**src/rtl/vm_ctrl_fsm.sv**
```systemverilog
// rtl/vm_ctrl_fsm.sv - vending-machine credit/vend/change controller; optional idle refund via VM_TIMEOUT_EN
module vm_ctrl_fsm #(
  parameter int PRICE       = 120,
  parameter int MAX_CREDIT  = 300,
  parameter int CRED_W      = 9
`ifdef VM_TIMEOUT_EN
  ,
  parameter int TIMEOUT_CYC = 1000
`endif
) (
  input  logic              clk,
  input  logic              rst_n,
  input  logic              coin_valid,
  input  logic [1:0]        coin_type,
  input  logic              select,
  input  logic              cancel,
  input  logic              chg_ack,
  output logic [CRED_W-1:0] credit,
  output logic              coin_reject,
  output logic              vend,
  output logic              chg_req,
  output logic [1:0]        chg_coin,
  output logic              busy,
  output logic              refund_to
);

  typedef enum logic [1:0] {IDLE, COLLECT, VEND, CHANGE} state_t;

  state_t            state, state_d;
  logic [CRED_W-1:0] credit_d;
  logic [CRED_W:0]   coin_sum;
  logic              coin_fits;
  logic              coin_reject_d, vend_d, chg_req_d, busy_d, refund_to_d;
  logic [1:0]        chg_coin_d;

`ifdef VM_TIMEOUT_EN
  localparam int CNT_W = $clog2(TIMEOUT_CYC + 1);
  logic [CNT_W-1:0] idle_cnt, idle_cnt_d;
`endif

  function automatic logic [CRED_W-1:0] coin_val(input logic [1:0] t);
    case (t)
      2'b00:   coin_val = CRED_W'(10);
      2'b01:   coin_val = CRED_W'(20);
      2'b10:   coin_val = CRED_W'(50);
      default: coin_val = CRED_W'(100);
    endcase
  endfunction

  // Largest coin not exceeding the remaining credit.
  function automatic logic [1:0] greedy(input logic [CRED_W-1:0] c);
    if (c >= CRED_W'(100))     greedy = 2'b11;
    else if (c >= CRED_W'(50)) greedy = 2'b10;
    else if (c >= CRED_W'(20)) greedy = 2'b01;
    else                       greedy = 2'b00;
  endfunction

  // One bit wider than credit so a coin on top of a full register cannot wrap.
  assign coin_sum  = {1'b0, credit} + {1'b0, coin_val(coin_type)};
  assign coin_fits = (coin_sum <= (CRED_W+1)'(MAX_CREDIT));

  // Next-state and next-output computation; every output is registered below.
  always_comb begin
    state_d       = state;
    credit_d      = credit;
    coin_reject_d = 1'b0;
    vend_d        = 1'b0;
    chg_req_d     = chg_req;
    chg_coin_d    = chg_coin;
    refund_to_d   = 1'b0;
`ifdef VM_TIMEOUT_EN
    idle_cnt_d    = '0;
`endif
    case (state)
      IDLE: begin
        chg_req_d  = 1'b0;
        chg_coin_d = 2'b00;
        if (coin_valid) begin
          credit_d = coin_val(coin_type);
          state_d  = COLLECT;
        end
      end
      COLLECT: begin
        if (cancel) begin
          state_d       = CHANGE;
          chg_req_d     = 1'b1;
          chg_coin_d    = greedy(credit);
          coin_reject_d = coin_valid;
        end else if (select && (credit >= CRED_W'(PRICE))) begin
          state_d       = VEND;
          vend_d        = 1'b1;
          credit_d      = credit - CRED_W'(PRICE);
          coin_reject_d = coin_valid;
        end else begin
          if (coin_valid) begin
            if (coin_fits) credit_d = coin_sum[CRED_W-1:0];
            else           coin_reject_d = 1'b1;
          end
`ifdef VM_TIMEOUT_EN
          // A rejected coin does not count as activity.
          if (!(coin_valid && coin_fits)) begin
            if (idle_cnt == CNT_W'(TIMEOUT_CYC - 1)) begin
              state_d     = CHANGE;
              refund_to_d = 1'b1;
              chg_req_d   = 1'b1;
              chg_coin_d  = greedy(credit);
            end else begin
              idle_cnt_d = idle_cnt + 1'b1;
            end
          end
`endif
        end
      end
      VEND: begin
        coin_reject_d = coin_valid;
        if (credit != '0) begin
          state_d    = CHANGE;
          chg_req_d  = 1'b1;
          chg_coin_d = greedy(credit);
        end else begin
          state_d = IDLE;
        end
      end
      default: begin
        coin_reject_d = coin_valid;
        if (chg_req) begin
          if (chg_ack) begin
            credit_d  = credit - coin_val(chg_coin);
            chg_req_d = 1'b0;
            if (credit_d == '0) begin
              state_d    = IDLE;
              chg_coin_d = 2'b00;
            end
          end
        end else begin
          chg_req_d  = 1'b1;
          chg_coin_d = greedy(credit);
        end
      end
    endcase
    busy_d = (state_d == VEND) || (state_d == CHANGE);
  end

  // State and registered outputs; reset discards credit and any handshake.
  always_ff @(posedge clk or negedge rst_n) begin
    if (!rst_n) begin
      state       <= IDLE;
      credit      <= '0;
      coin_reject <= 1'b0;
      vend        <= 1'b0;
      chg_req     <= 1'b0;
      chg_coin    <= 2'b00;
      busy        <= 1'b0;
      refund_to   <= 1'b0;
    end else begin
      state       <= state_d;
      credit      <= credit_d;
      coin_reject <= coin_reject_d;
      vend        <= vend_d;
      chg_req     <= chg_req_d;
      chg_coin    <= chg_coin_d;
      busy        <= busy_d;
      refund_to   <= refund_to_d;
    end
  end

`ifdef VM_TIMEOUT_EN
  // Idle counter for the COLLECT auto-refund.
  always_ff @(posedge clk or negedge rst_n) begin
    if (!rst_n) idle_cnt <= '0;
    else        idle_cnt <= idle_cnt_d;
  end
`endif

endmodule

```
**config.mk**
```make
export PLATFORM = asap7
export DESIGN_NAME = vm_ctrl_fsm
export DESIGN_NICKNAME = d
export VERILOG_FILES = /design/src/rtl/vm_ctrl_fsm.sv
export SDC_FILE = /design/constraint.sdc
export NUM_CORES = 1
export LEC_CHECK = 0
export CAP_MARGIN = 20
export CELL_PAD_IN_SITES_DETAIL_PLACEMENT = 0
export CELL_PAD_IN_SITES_GLOBAL_PLACEMENT = 1
export CORE_MARGIN = 3
export CORE_UTILIZATION = 50
export CORNER = BC
export CTS_BUF_LIST = BUFx4_ASAP7_75t_R BUFx8_ASAP7_75t_R
export DETAILED_ROUTE_END_ITERATION = 8
export DONT_BUFFER_PORTS = 1
export GPL_ROUTABILITY_DRIVEN = 0
export PLACE_DENSITY_LB_ADDON = 0.1
export SYNTH_ARGS = -nofsm -noshare
export SYNTH_HDL_FRONTEND = slang
export SYNTH_SLANG_ARGS = --single-unit
```
**constraint.sdc**
```tcl
# times in ps, capacitances in fF
create_clock -name clk -period 410 [get_ports clk]
set_clock_uncertainty 15 [all_clocks]
set_input_delay 41 -clock clk [delete_from_list [all_inputs] [get_ports clk]]
set_output_delay 41 -clock clk [all_outputs]
set_load 0.5 [all_outputs]
```
==> results.ini, run 1 <==
[status]
status = complete, no violations

[yosys]
seq_area_frac_synth = 0.184
syn-cell-area_um2 = 30.9
synth_seq_cells = 15
avgSynthCellArea_um2 = 0.118
postSynthCellCount = 262
yosys.cell_types.count = 39
yosys.area.top_type = DFFASRHQNx1
yosysWarnings = 1
synth_top_area_share = 0.184
synthTopCellsByArea = DFFASRHQNx1 18%, XNOR2x2 6.2%, AO21x1 5.7%

[worst_setup_path]
startpoint = chg_coin[0]
r2r_start = chg_coin[0]
arrival_ps = 358
worstSetupPathType = flop to flop
setup.worst_path.start_class = flop
cp.required_ps = 421
worst_setup_path_end_kind = flop
cp_max_fo = 9
r2r_cells = 11

[routing]
drc = 0
wl_um = 744
m3_length_um = 349
first_pass_iters = 4
m2_length_um = 296
wire_per_inst_um = 2.31
drt_iter0_markers = 72
wl_m4_um = 77
viasPerCell = 7.50
via_count = 2416
route.antenna.remaining_nets = 0

[timing]
fmax_mhz = 2880
fin_tns_setup_ps = 0
worstMarginPinSlew_ps = 98.1
finalHoldViolations = 0
setup_viol = 0
slew_headroom = 0.694
final_max_slew_viol_count = 0
finalCritPeriodShare = 0.848
rsz0062_at_grt = false
period_needed_ps = 348

[power]
intPower_uw = 425
p_leak_uw = 0.0186
p_switching_uw = 362
clkPwrFrac = 0.048
peakVddDrop_v = 0.00414
p_seq_frac = 0.158
p_sw_frac = 0.460
p_per_area_nw_per_um2 = 24500
power_uw = 787
combPwrFrac = 0.794

[clocking]
numCtsBuffers = 3
ctsLongestPathBuffers = 2
cts_sinks = 15
cts_setup_buffers = 0
cts_root_buf = BUFx4
cts_tree = built
cts_max_level = 1
clk_latency_ps = 38
clkSlewWorstSetupHoldPaths_ps = 16

[die]
initial_core_util = 0.521
dieArea_um2 = 192
pin_count = 24
die_height_um = 13.9
core-area_um2 = 59.2
rows = 28
die_x_um = 13.9

[worst_hold_path]
hold_class = primary input to async pin

[global_route]
overflow = 0
grt_pass1_vias = 2096
track_usage = 0.0463
grt_pass1_wl_um = 1170
grt_max_degree = 22

[placed_design]
port_buffers = 0
hpwl_um = 567

[final_layout]
synthToLayoutAreaGrowth_pct = 4.21
diodes = 0
final_layout_size_suffix_gt1_frac = 0.331
nets = 277

[flow_run]
drv_cap = 0

## Yosys cell counts
cell and n:
FAx1 2, AND2x2 14, TIELOx1 1, OA33x2 2, AND4x1 4, DFFASRHQNx1 15
OA21x2 17, AOI211x1 3, AND3x1 17, NOR3x1 1, AO221x2 1, OAI22x1 3
BUFx2 19, OA22x2 1, AO32x1 3, NAND2x2 1, BUFx6f 4, AOI21x1 4
NAND2x1 14, NOR2x1 6, AO21x1 20, AO221x1 5, OR4x1 5, AND5x1 1
OAI21x1 14, XOR2x2 4, OR2x2 7, AOI22x1 5, AO31x2 4, AO22x1 1
XNOR2x2 12, MAJx2 1, BUFx3 4, OA211x2 4, AO222x2 3, OR3x1 9
OA222x2 1, TIEHIx1 1, INVx1 29
## power by group through the flow
stage / clock, µW / combinational, µW / sequential, µW
6_report: 37.7 / 625 / 124
5_1_grt: 40.0 / 654 / 126
4_1_cts: 38.4 / 626 / 124
3_5_place_dp: 0 / 622 / 125
2_1_floorplan: 0 / 611 / 94.1
3_3_place_gp: 0 / 622 / 125
## worst paths after layout
path | to | slack (ps)
min | coin_reject | 4
max reg2reg | busy | 62
max | busy | 62
min in group clk | state[0] | 4
min reg2reg | chg_req | 39
max in group asynchronous | credit[5] | 366
## per-layer routing
metal	GRT usage	vias up	share of wire
M5	0.00867	0	0.027
M7	0	-	0
M3	0.0871	134	0.47
M6	0	0	0
M2	0.111	1351	0.40
M4	0.0169	20	0.10
M1	-	911	-
## area by class of cell
cell class | count | area, µm²
Multi-Input combinational cell | 189 | 21.5
Tap cell | 56 | 1.63
Fill cell | 375 | 27.0
Inverter | 29 | 1.27
Clock buffer | 3 | 0.306
Sequential cell | 15 | 5.69
Timing Repair Buffer | 12 | 0.962
Clock inverter | 1 | 0.0583
Tie cell | 17 | 0.744
## state kept, by name, summed over array words and instances (netlist names)
signal / cells
state: 1
chg_req: 1
coin_reject: 1
chg_coin: 2
busy: 1
vend: 1
credit: 8
## placed cells by master (no fill, tap or decap), types with 5 or more instances in the layout
cell	count
INVx1	29
AO21x1	20
AND3x1	17
OA21x2	17
DFFASRHQNx1	15
TIEHIx1	15
NAND2x1	14
AND2x2	14
OAI21x1	14
XNOR2x2	12
OR3x1	9
OR2x2	7
NOR2x1	6
BUFx2	6
BUFx3	6
AO221x1	5
OR4x1	5
AOI22x1	5
## logic make-up after synthesis
| logic type | Yosys count | share of synthesized area |
|---|---|---|
| AO/OA/AOI/OAI | 91 | 0.362 |
| XOR/XNOR | 16 | 0.0832 |
| adder cells (fa/ha/maj) | 3 | 0.0175 |
| buffers and inverters | 56 | 0.116 |
| flip-flops | 15 | 0.184 |
| other | 2 | 0.00284 |
| AND/OR/NAND/NOR | 79 | 0.233 |
## stage by stage
step / util / std cells / hold slack [ps] / instance area [µm²] / setup WS, ps
final: 0.543 / 322 / 4.03 / 32.1 / 62.2
after detailed placement: 0.530 / 312 / 9.67 / 31.3 / 64.9
after global routing: 0.543 / 322 / 3.52 / 32.1 / 52.5
after global placement: 0.530 / 312 / 9.71 / 31.3 / 69.6
after CTS: 0.543 / 322 / 3.58 / 32.1 / 63.2
after floorplan: - / 277 / 9.10 / 31.5 / 73.0
## worst max-delay path: stages (launching register included)
cell and delay, ps:
DFFASRHQNx1 66, AO21x1 29, FAx1 37, FAx1 38, XNOR2x2 29, XNOR2x2 26
OA211x2 26, NAND2x1 9, NOR2x1 10, AO21x1 19, OA211x2 23, INVx1 6
## what timing repair did
action | in CTS | in global routing
resized for setup | 0 | 0
endpoints found under the hold margin | 20 | 0
hold buffers | 6 | 0
Note: power is estimated with default switching activity, not from simulation.
==> run 2: changes to the inputs <==
Settings changed: ABC_AREA from default to 1.
Clock period 410 ps to 340 ps, I/O delays scaled along.
==> run 2 against run 1 <==
Compared with the run above:
- non-clock buffer count is 3 higher
- critical endpoint is now chg_coin[0]
- wire length down 12%
- synthesized cell count shrank 2.3%
==> results.ini, run 2 <==
[worst_hold_path]
hold_start = coin_valid
hold_class = primary input to flop  ; was primary input to async pin

[global_route]
grt_pass1_vias = 1991  ; was 2096
overflow = 0  ; unchanged
track_usage = 0.0415  ; was 0.0463
grt_pass1_wl_um = 1030  ; was 1170 µm
grt_max_degree = 16  ; was 22

[yosys]
yosys_most_used_dff = DFFASRHQNx1  ; unchanged
synth_seq_cells = 15  ; unchanged
yosys.cell_types.count = 38  ; was 39
yosysWarnings = 1  ; unchanged
yosys.area.top_type = DFFASRHQNx1  ; unchanged
syn-cell-area_um2 = 30.1  ; was 30.9 µm²
avgSynthCellArea_um2 = 0.117  ; was 0.118 µm²
synth_top_area_share = 0.189  ; was 0.184
synth_most_common_cell = INVx1  ; unchanged
synthTopCellsByArea = DFFASRHQNx1 19%, XOR2x2 9.1%, NAND2x1 7.9%  ; was DFFASRHQNx1 18%, XNOR2x2 6.2%, AO21x1 5.7%
async_reset_ff_frac = 1.00  ; unchanged
seq_area_frac_synth = 0.189  ; was 0.184
synth_common_cells = 32 x INVx1, 27 x NAND2x1, 26 x NOR2x1  ; was 29 x INVx1, 20 x AO21x1, 19 x BUFx2
postSynthCellCount = 256  ; was 262

[clocking]
ctsLongestPathBuffers = 2  ; unchanged
clkSlewWorstSetupHoldPaths_ps = 15  ; was 16 ps
cts_setup_buffers = 0  ; unchanged
cts_sinks = 15  ; unchanged
cts_root_buf = BUFx4  ; unchanged
numCtsBuffers = 3  ; unchanged
cts_max_level = 1  ; unchanged
clk_latency_ps = 38  ; about the same
cts_tree = built  ; unchanged
cts_resized = 0  ; unchanged
hold_buffers = 7  ; was 6

[final_layout]
regArea_um2 = 5.69  ; unchanged
nets = 287  ; was 277
final_cell_mix = 32 x INVx1, 27 x NAND2x1, 26 x NOR2x1, 19 x OAI21x1  ; was 29 x INVx1, 20 x AO21x1, 17 x AND3x1, 17 x OA21x2
fill_cells = 323  ; was 375
synthToLayoutAreaGrowth_pct = 8.15  ; was 4.21%
top_register = credit  ; unchanged
diodes = 0  ; unchanged
final_layout_size_suffix_gt1_frac = 0.293  ; was 0.331
largest_registers = credit (8), chg_coin (2)  ; unchanged
final_cell_area_um2 = 32.5  ; was 32.1 µm²
mostFrequentLayoutCell = INVx1  ; unchanged
multi_input_area_um2 = 20.7  ; was 21.5 µm²
largest_register_ffs = 8  ; unchanged

[die]
rows = 27  ; was 28
initial_core_util = 0.534  ; was 0.521
pin_count = 24  ; unchanged
die_x_um = 13.8  ; was 13.9 µm
die_height_um = 13.8  ; was 13.9 µm
dieArea_um2 = 189  ; was 192 µm²
core-area_um2 = 56.3  ; was 59.2 µm²

[status]
status = complete, no violations  ; unchanged

[worst_setup_path]
setup.worst_path.start_class = flop  ; unchanged
cp_common_cell = NOR2x1
cp.required_ps = 351  ; was 421 ps
cp_max_fo = 5  ; was 9
crit_chain = INVx2 > AO21x1 > FAx1 > FAx1 > INVx1 > NOR2x1 > AO21x1 > XOR2x2 > NAND3x1 > OA21x2 > NOR2x1 > NOR2x1 > AOI21x1  ; was AO21x1 > FAx1 > FAx1 > XNOR2x2 > XNOR2x2 > OA211x2 > NAND2x1 > NOR2x1 > AO21x1 > OA211x2 > INVx1
r2r_start = credit[1]  ; was chg_coin[0]
cpPeakStageDelay_ps = 46  ; was 66 ps
worstSetupPathType = flop to flop  ; unchanged
arrival_ps = 325  ; was 358 ps
slowest_stage = DFFASRHQNx1  ; unchanged
worst_setup_path_end_kind = flop  ; unchanged
startpoint = credit[1]  ; was chg_coin[0]

[placed_design]
placed_area_um2 = 31.6  ; was 31.3 µm²
port_buffers = 0  ; unchanged
hpwl_um = 543  ; was 567 µm

[routing]
drt_iter0_markers = 39  ; was 72
wire_per_inst_um = 1.98  ; was 2.31 µm
route.antenna.remaining_nets = 0  ; unchanged
viasPerCell = 6.36  ; was 7.50
via_count = 2100  ; was 2416
drc = 0  ; unchanged
wl_um = 654  ; was 744 µm
first_pass_iters = 4  ; unchanged

[timing]
slew_headroom = 0.768  ; was 0.694
finalCritPeriodShare = 0.924  ; was 0.848
fin_tns_setup_ps = 0  ; unchanged
worstMarginPinSlew_ps = 74.1  ; was 98.1 ps
final_max_slew_viol_count = 0  ; unchanged
rsz0062_at_grt = false  ; unchanged
finalHoldViolations = 0  ; unchanged
setup_viol = 0  ; unchanged
period_needed_ps = 314  ; was 348 ps
fmax_mhz = 3180  ; was 2880 MHz

[flow_run]
drv_cap = 0  ; unchanged

## run 2: cell count changes after synthesis, moves of 8 or more
| cell | delta |
|---|---|
| NOR2x1 | +20 |
| AND3x1 | -14 |
| AOI21x1 | +13 |
| NAND2x1 | +13 |
| XOR2x2 | +13 |
| BUFx2 | -11 |
| INVx2 | +9 |
| OA21x2 | -9 |
| XNOR2x2 | -9 |
| OR3x1 | -8 |
## run 2: through the flow
| step | worst slack, ps | hold WS (ps) | cells | util |
|---|---|---|---|---|
| 2_1_floorplan | 24.9 | 2.10 | 271 | - |
| 3_3_place_gp | 31.0 | 2.74 | 319 | 0.561 |
| 3_5_place_dp | 28.1 | 2.73 | 319 | 0.561 |
| 4_1_cts | 26.1 | 4.32 | 330 | 0.578 |
| 5_1_grt | 12.6 | 3.76 | 330 | 0.578 |
| 6_report | 25.8 | 5.18 | 330 | 0.578 |
## run 2: layout make-up
type | count | area share
clock buffers | 4 | 0.0126
inverters | 45 | 0.0686
multi-input cells | 180 | 0.635
flip-flops and latches | 15 | 0.175
well taps | 54 | 0.0484
tie cells | 17 | 0.0229
repair buffers | 15 | 0.0372
## run 2: critical path: cells and delay by family, from the launching register on
family | cells | cell delay, ps
fa+ha+maj | 2 | 61
buf+inv | 2 | 27
compound gates | 4 | 71
simple gates | 4 | 52
xor+xnor | 1 | 29
flops | 1 | 46
## run 2: per-layer routing
layer | share of wire | vias up | wire length [µm] | global-route usage
M1 | - | 831 | - | -
M7 | 0 | - | 0 | 0
M3 | 0.47 | 95 | 310 | 0.0811
M6 | 0 | 0 | 0 | 0
M4 | 0.11 | 15 | 74 | 0.0211
M2 | 0.38 | 1159 | 249 | 0.0896
M5 | 0.031 | 0 | 20 | 0.00916
## run 2: cells by family after synthesis
kind of cell | Yosys count | share of synthesized area
adder cells (fa/ha/maj) | 2 | 0.0136
buffers and inverters | 59 | 0.121
XOR/XNOR | 22 | 0.118
AO/OA/AOI/OAI | 73 | 0.276
other | 2 | 0.00291
AND/OR/NAND/NOR | 83 | 0.279
flip-flops | 15 | 0.189
## run 2: worst paths after layout
check                                    to  slack (ps)  cells past startpoint
worst max-delay path            chg_coin[0]          26                     13
worst max register to register  chg_coin[0]          26                     13
max in group asynchronous              vend         289                      3
worst min register to register    credit[5]          39                      1
min in group asynchronous       chg_coin[0]           8                      3
worst min-delay path            coin_reject           5                      2
Power of run 2 is left out: the tool's default activity adds up to more than one toggle a clock period on the data nets, which glitch-free logic cannot reach.
==> run 3: changes to the inputs <==
Settings changed: CORE_UTILIZATION 50 to 51.
==> run 3 against run 2 <==
Compared with the run above:
- count of clock-buffer cells in the layout is the same
- utilization grew 1.1 points
- first-iteration DRC count grew 15%
- wire length shrank 0.92%
- global-route usage grew 0.19 points
- fmax shrank 2.7%
- final area grew 0.54%
- setup slack lost 8.6 ps
- die area shrank 1.1%
- sequential cell count is the same
- non-clock buffer count grew 2
- sequential share of layout area shrank 0.094 points
==> results.ini, run 3 (same netlist as run 2, synthesis figures left out) <==
[status]
status = complete, no violations  ; unchanged

[flow_run]
drv_cap = 0  ; unchanged

[timing]
fmax_mhz = 3100  ; was 3180 MHz
final_max_slew_viol_count = 0  ; unchanged
period_needed_ps = 323  ; was 314 ps
fin_tns_setup_ps = 0  ; unchanged
slew_headroom = 0.771  ; was 0.768
hold_slack_ps = 4.27  ; was 5.18 ps
setup_viol = 0  ; unchanged
finalHoldViolations = 0  ; unchanged
final.setup.worst_slack_ps = 17.2  ; was 25.8 ps
worstMarginPinSlew_ps = 73.2  ; was 74.1 ps
rsz0062_at_grt = false  ; unchanged
finalCritPeriodShare = 0.949  ; was 0.924

[final_layout]
regArea_um2 = 5.69  ; unchanged
final_cell_mix = 32 x INVx1, 27 x NAND2x1, 26 x NOR2x1, 19 x OAI21x1  ; unchanged
synthToLayoutAreaGrowth_pct = 8.73  ; was 8.15%
top_register = credit  ; unchanged
multi_input_area_um2 = 20.7  ; unchanged
mostFrequentLayoutCell = INVx1  ; unchanged
final_cell_area_um2 = 32.7  ; was 32.5 µm²
final_layout_size_suffix_gt1_frac = 0.299  ; was 0.293
largest_register_ffs = 8  ; unchanged
fill_cells = 339  ; was 323
nets = 289  ; was 287
largest_registers = credit (8), chg_coin (2)  ; unchanged
diodes = 0  ; unchanged

[worst_setup_path]
worst_setup_path_end_kind = flop  ; unchanged
cp.required_ps = 351  ; about the same
arrival_ps = 334  ; was 325 ps
worstSetupPathType = flop to flop  ; unchanged
cp_max_fo = 5  ; unchanged
r2r_start = credit[1]  ; unchanged
startpoint = credit[1]  ; unchanged
setup.worst_path.start_class = flop  ; unchanged

[clocking]
clkSlewWorstSetupHoldPaths_ps = 15  ; about the same
cts_sinks = 15  ; unchanged
cts_root_buf = BUFx4  ; unchanged
clk_latency_ps = 38  ; about the same
numCtsBuffers = 3  ; unchanged
ctsLongestPathBuffers = 2  ; unchanged
cts_resized = 0  ; unchanged
cts_max_level = 1  ; unchanged
cts_tree = built  ; unchanged

[routing]
wire_per_inst_um = 1.95  ; was 1.98 µm
via_count = 2111  ; was 2100
wl_um = 648  ; was 654 µm
drt_iter0_markers = 45  ; was 39
wl_m4_um = 71  ; was 74 µm
viasPerCell = 6.36  ; about the same
routed.top_layer = M5  ; unchanged
route.antenna.remaining_nets = 0  ; unchanged
drc = 0  ; unchanged
m3_length_um = 314  ; was 310 µm
m2_length_um = 237  ; was 249 µm
first_pass_iters = 4  ; unchanged

[die]
rows = 27  ; unchanged
core-area_um2 = 55.5  ; was 56.3 µm²
die_height_um = 13.7  ; was 13.8 µm
pin_count = 24  ; unchanged
die_x_um = 13.7  ; was 13.8 µm
dieArea_um2 = 187  ; was 189 µm²
initial_core_util = 0.542  ; was 0.534

[global_route]
track_usage = 0.0435  ; was 0.0415
grt_max_degree = 16  ; unchanged
grt_pass1_vias = 2013  ; was 1991
grt_pass1_wl_um = 1030  ; about the same
overflow = 0  ; unchanged

[placed_design]
port_buffers = 0  ; unchanged
placed_area_um2 = 31.5  ; was 31.6 µm²
hpwl_um = 550  ; was 543 µm
place_ws_ps = 12.5  ; was 28.1 ps

[worst_hold_path]
hold_start = coin_valid  ; unchanged
hold_class = primary input to flop  ; unchanged

run 3: path summary, 6_finish.rpt:
kind | endpoint | slack [ps] | cells past startpoint
setup / recovery | chg_coin[0] | 17 | 12
hold / removal | coin_reject | 4 | 2
setup reg to reg | chg_coin[0] | 17 | 12
hold reg to reg | credit[5] | 40 | 1
max in group asynchronous | credit[4] | 289 | 3
min in group asynchronous | busy | 7 | 3
run 3: stage by stage:
step / utilization / instances
2_1_floorplan: - / 271
3_3_place_gp: 0.568 / 318
3_5_place_dp: 0.568 / 318
4_1_cts: 0.584 / 329
5_1_grt: 0.589 / 332
6_report: 0.589 / 332
run 3: repair_timing:
| action | in CTS | in global routing |
|---|---|---|
| endpoints found under the setup margin | 0 | 1 |
| hold buffers | 7 | 0 |
| endpoints found under the hold margin | 18 | 0 |
| setup buffers | 0 | 3 |
run 3: routing by layer:
metal,up-vias,track usage
M5,0,0.0107
M4,21,0.0205
M7,-,0
M2,1147,0.0887
M3,107,0.0899
M6,0,0
M1,836,-
run 3: final cells by class:
type | count | share of cell area
inverters | 45 | 0.0682
flip-flops and latches | 15 | 0.174
tie cells | 17 | 0.0227
clock buffers | 4 | 0.0125
multi-input cells | 180 | 0.632
repair buffers | 17 | 0.0424
well taps | 54 | 0.0482
run 3: critical path: stages, from the launching register on:
cell and delay (ps):
DFFASRHQNx1 47, INVx2 15, AO21x1 22, FAx1 33, FAx1 51, INVx1 11
AND4x1 22, AND3x1 20, NAND3x1 11, OA21x2 19, NOR2x1 18, NOR2x1 14
AOI21x1 12
Power of run 3 is left out for the same reason.
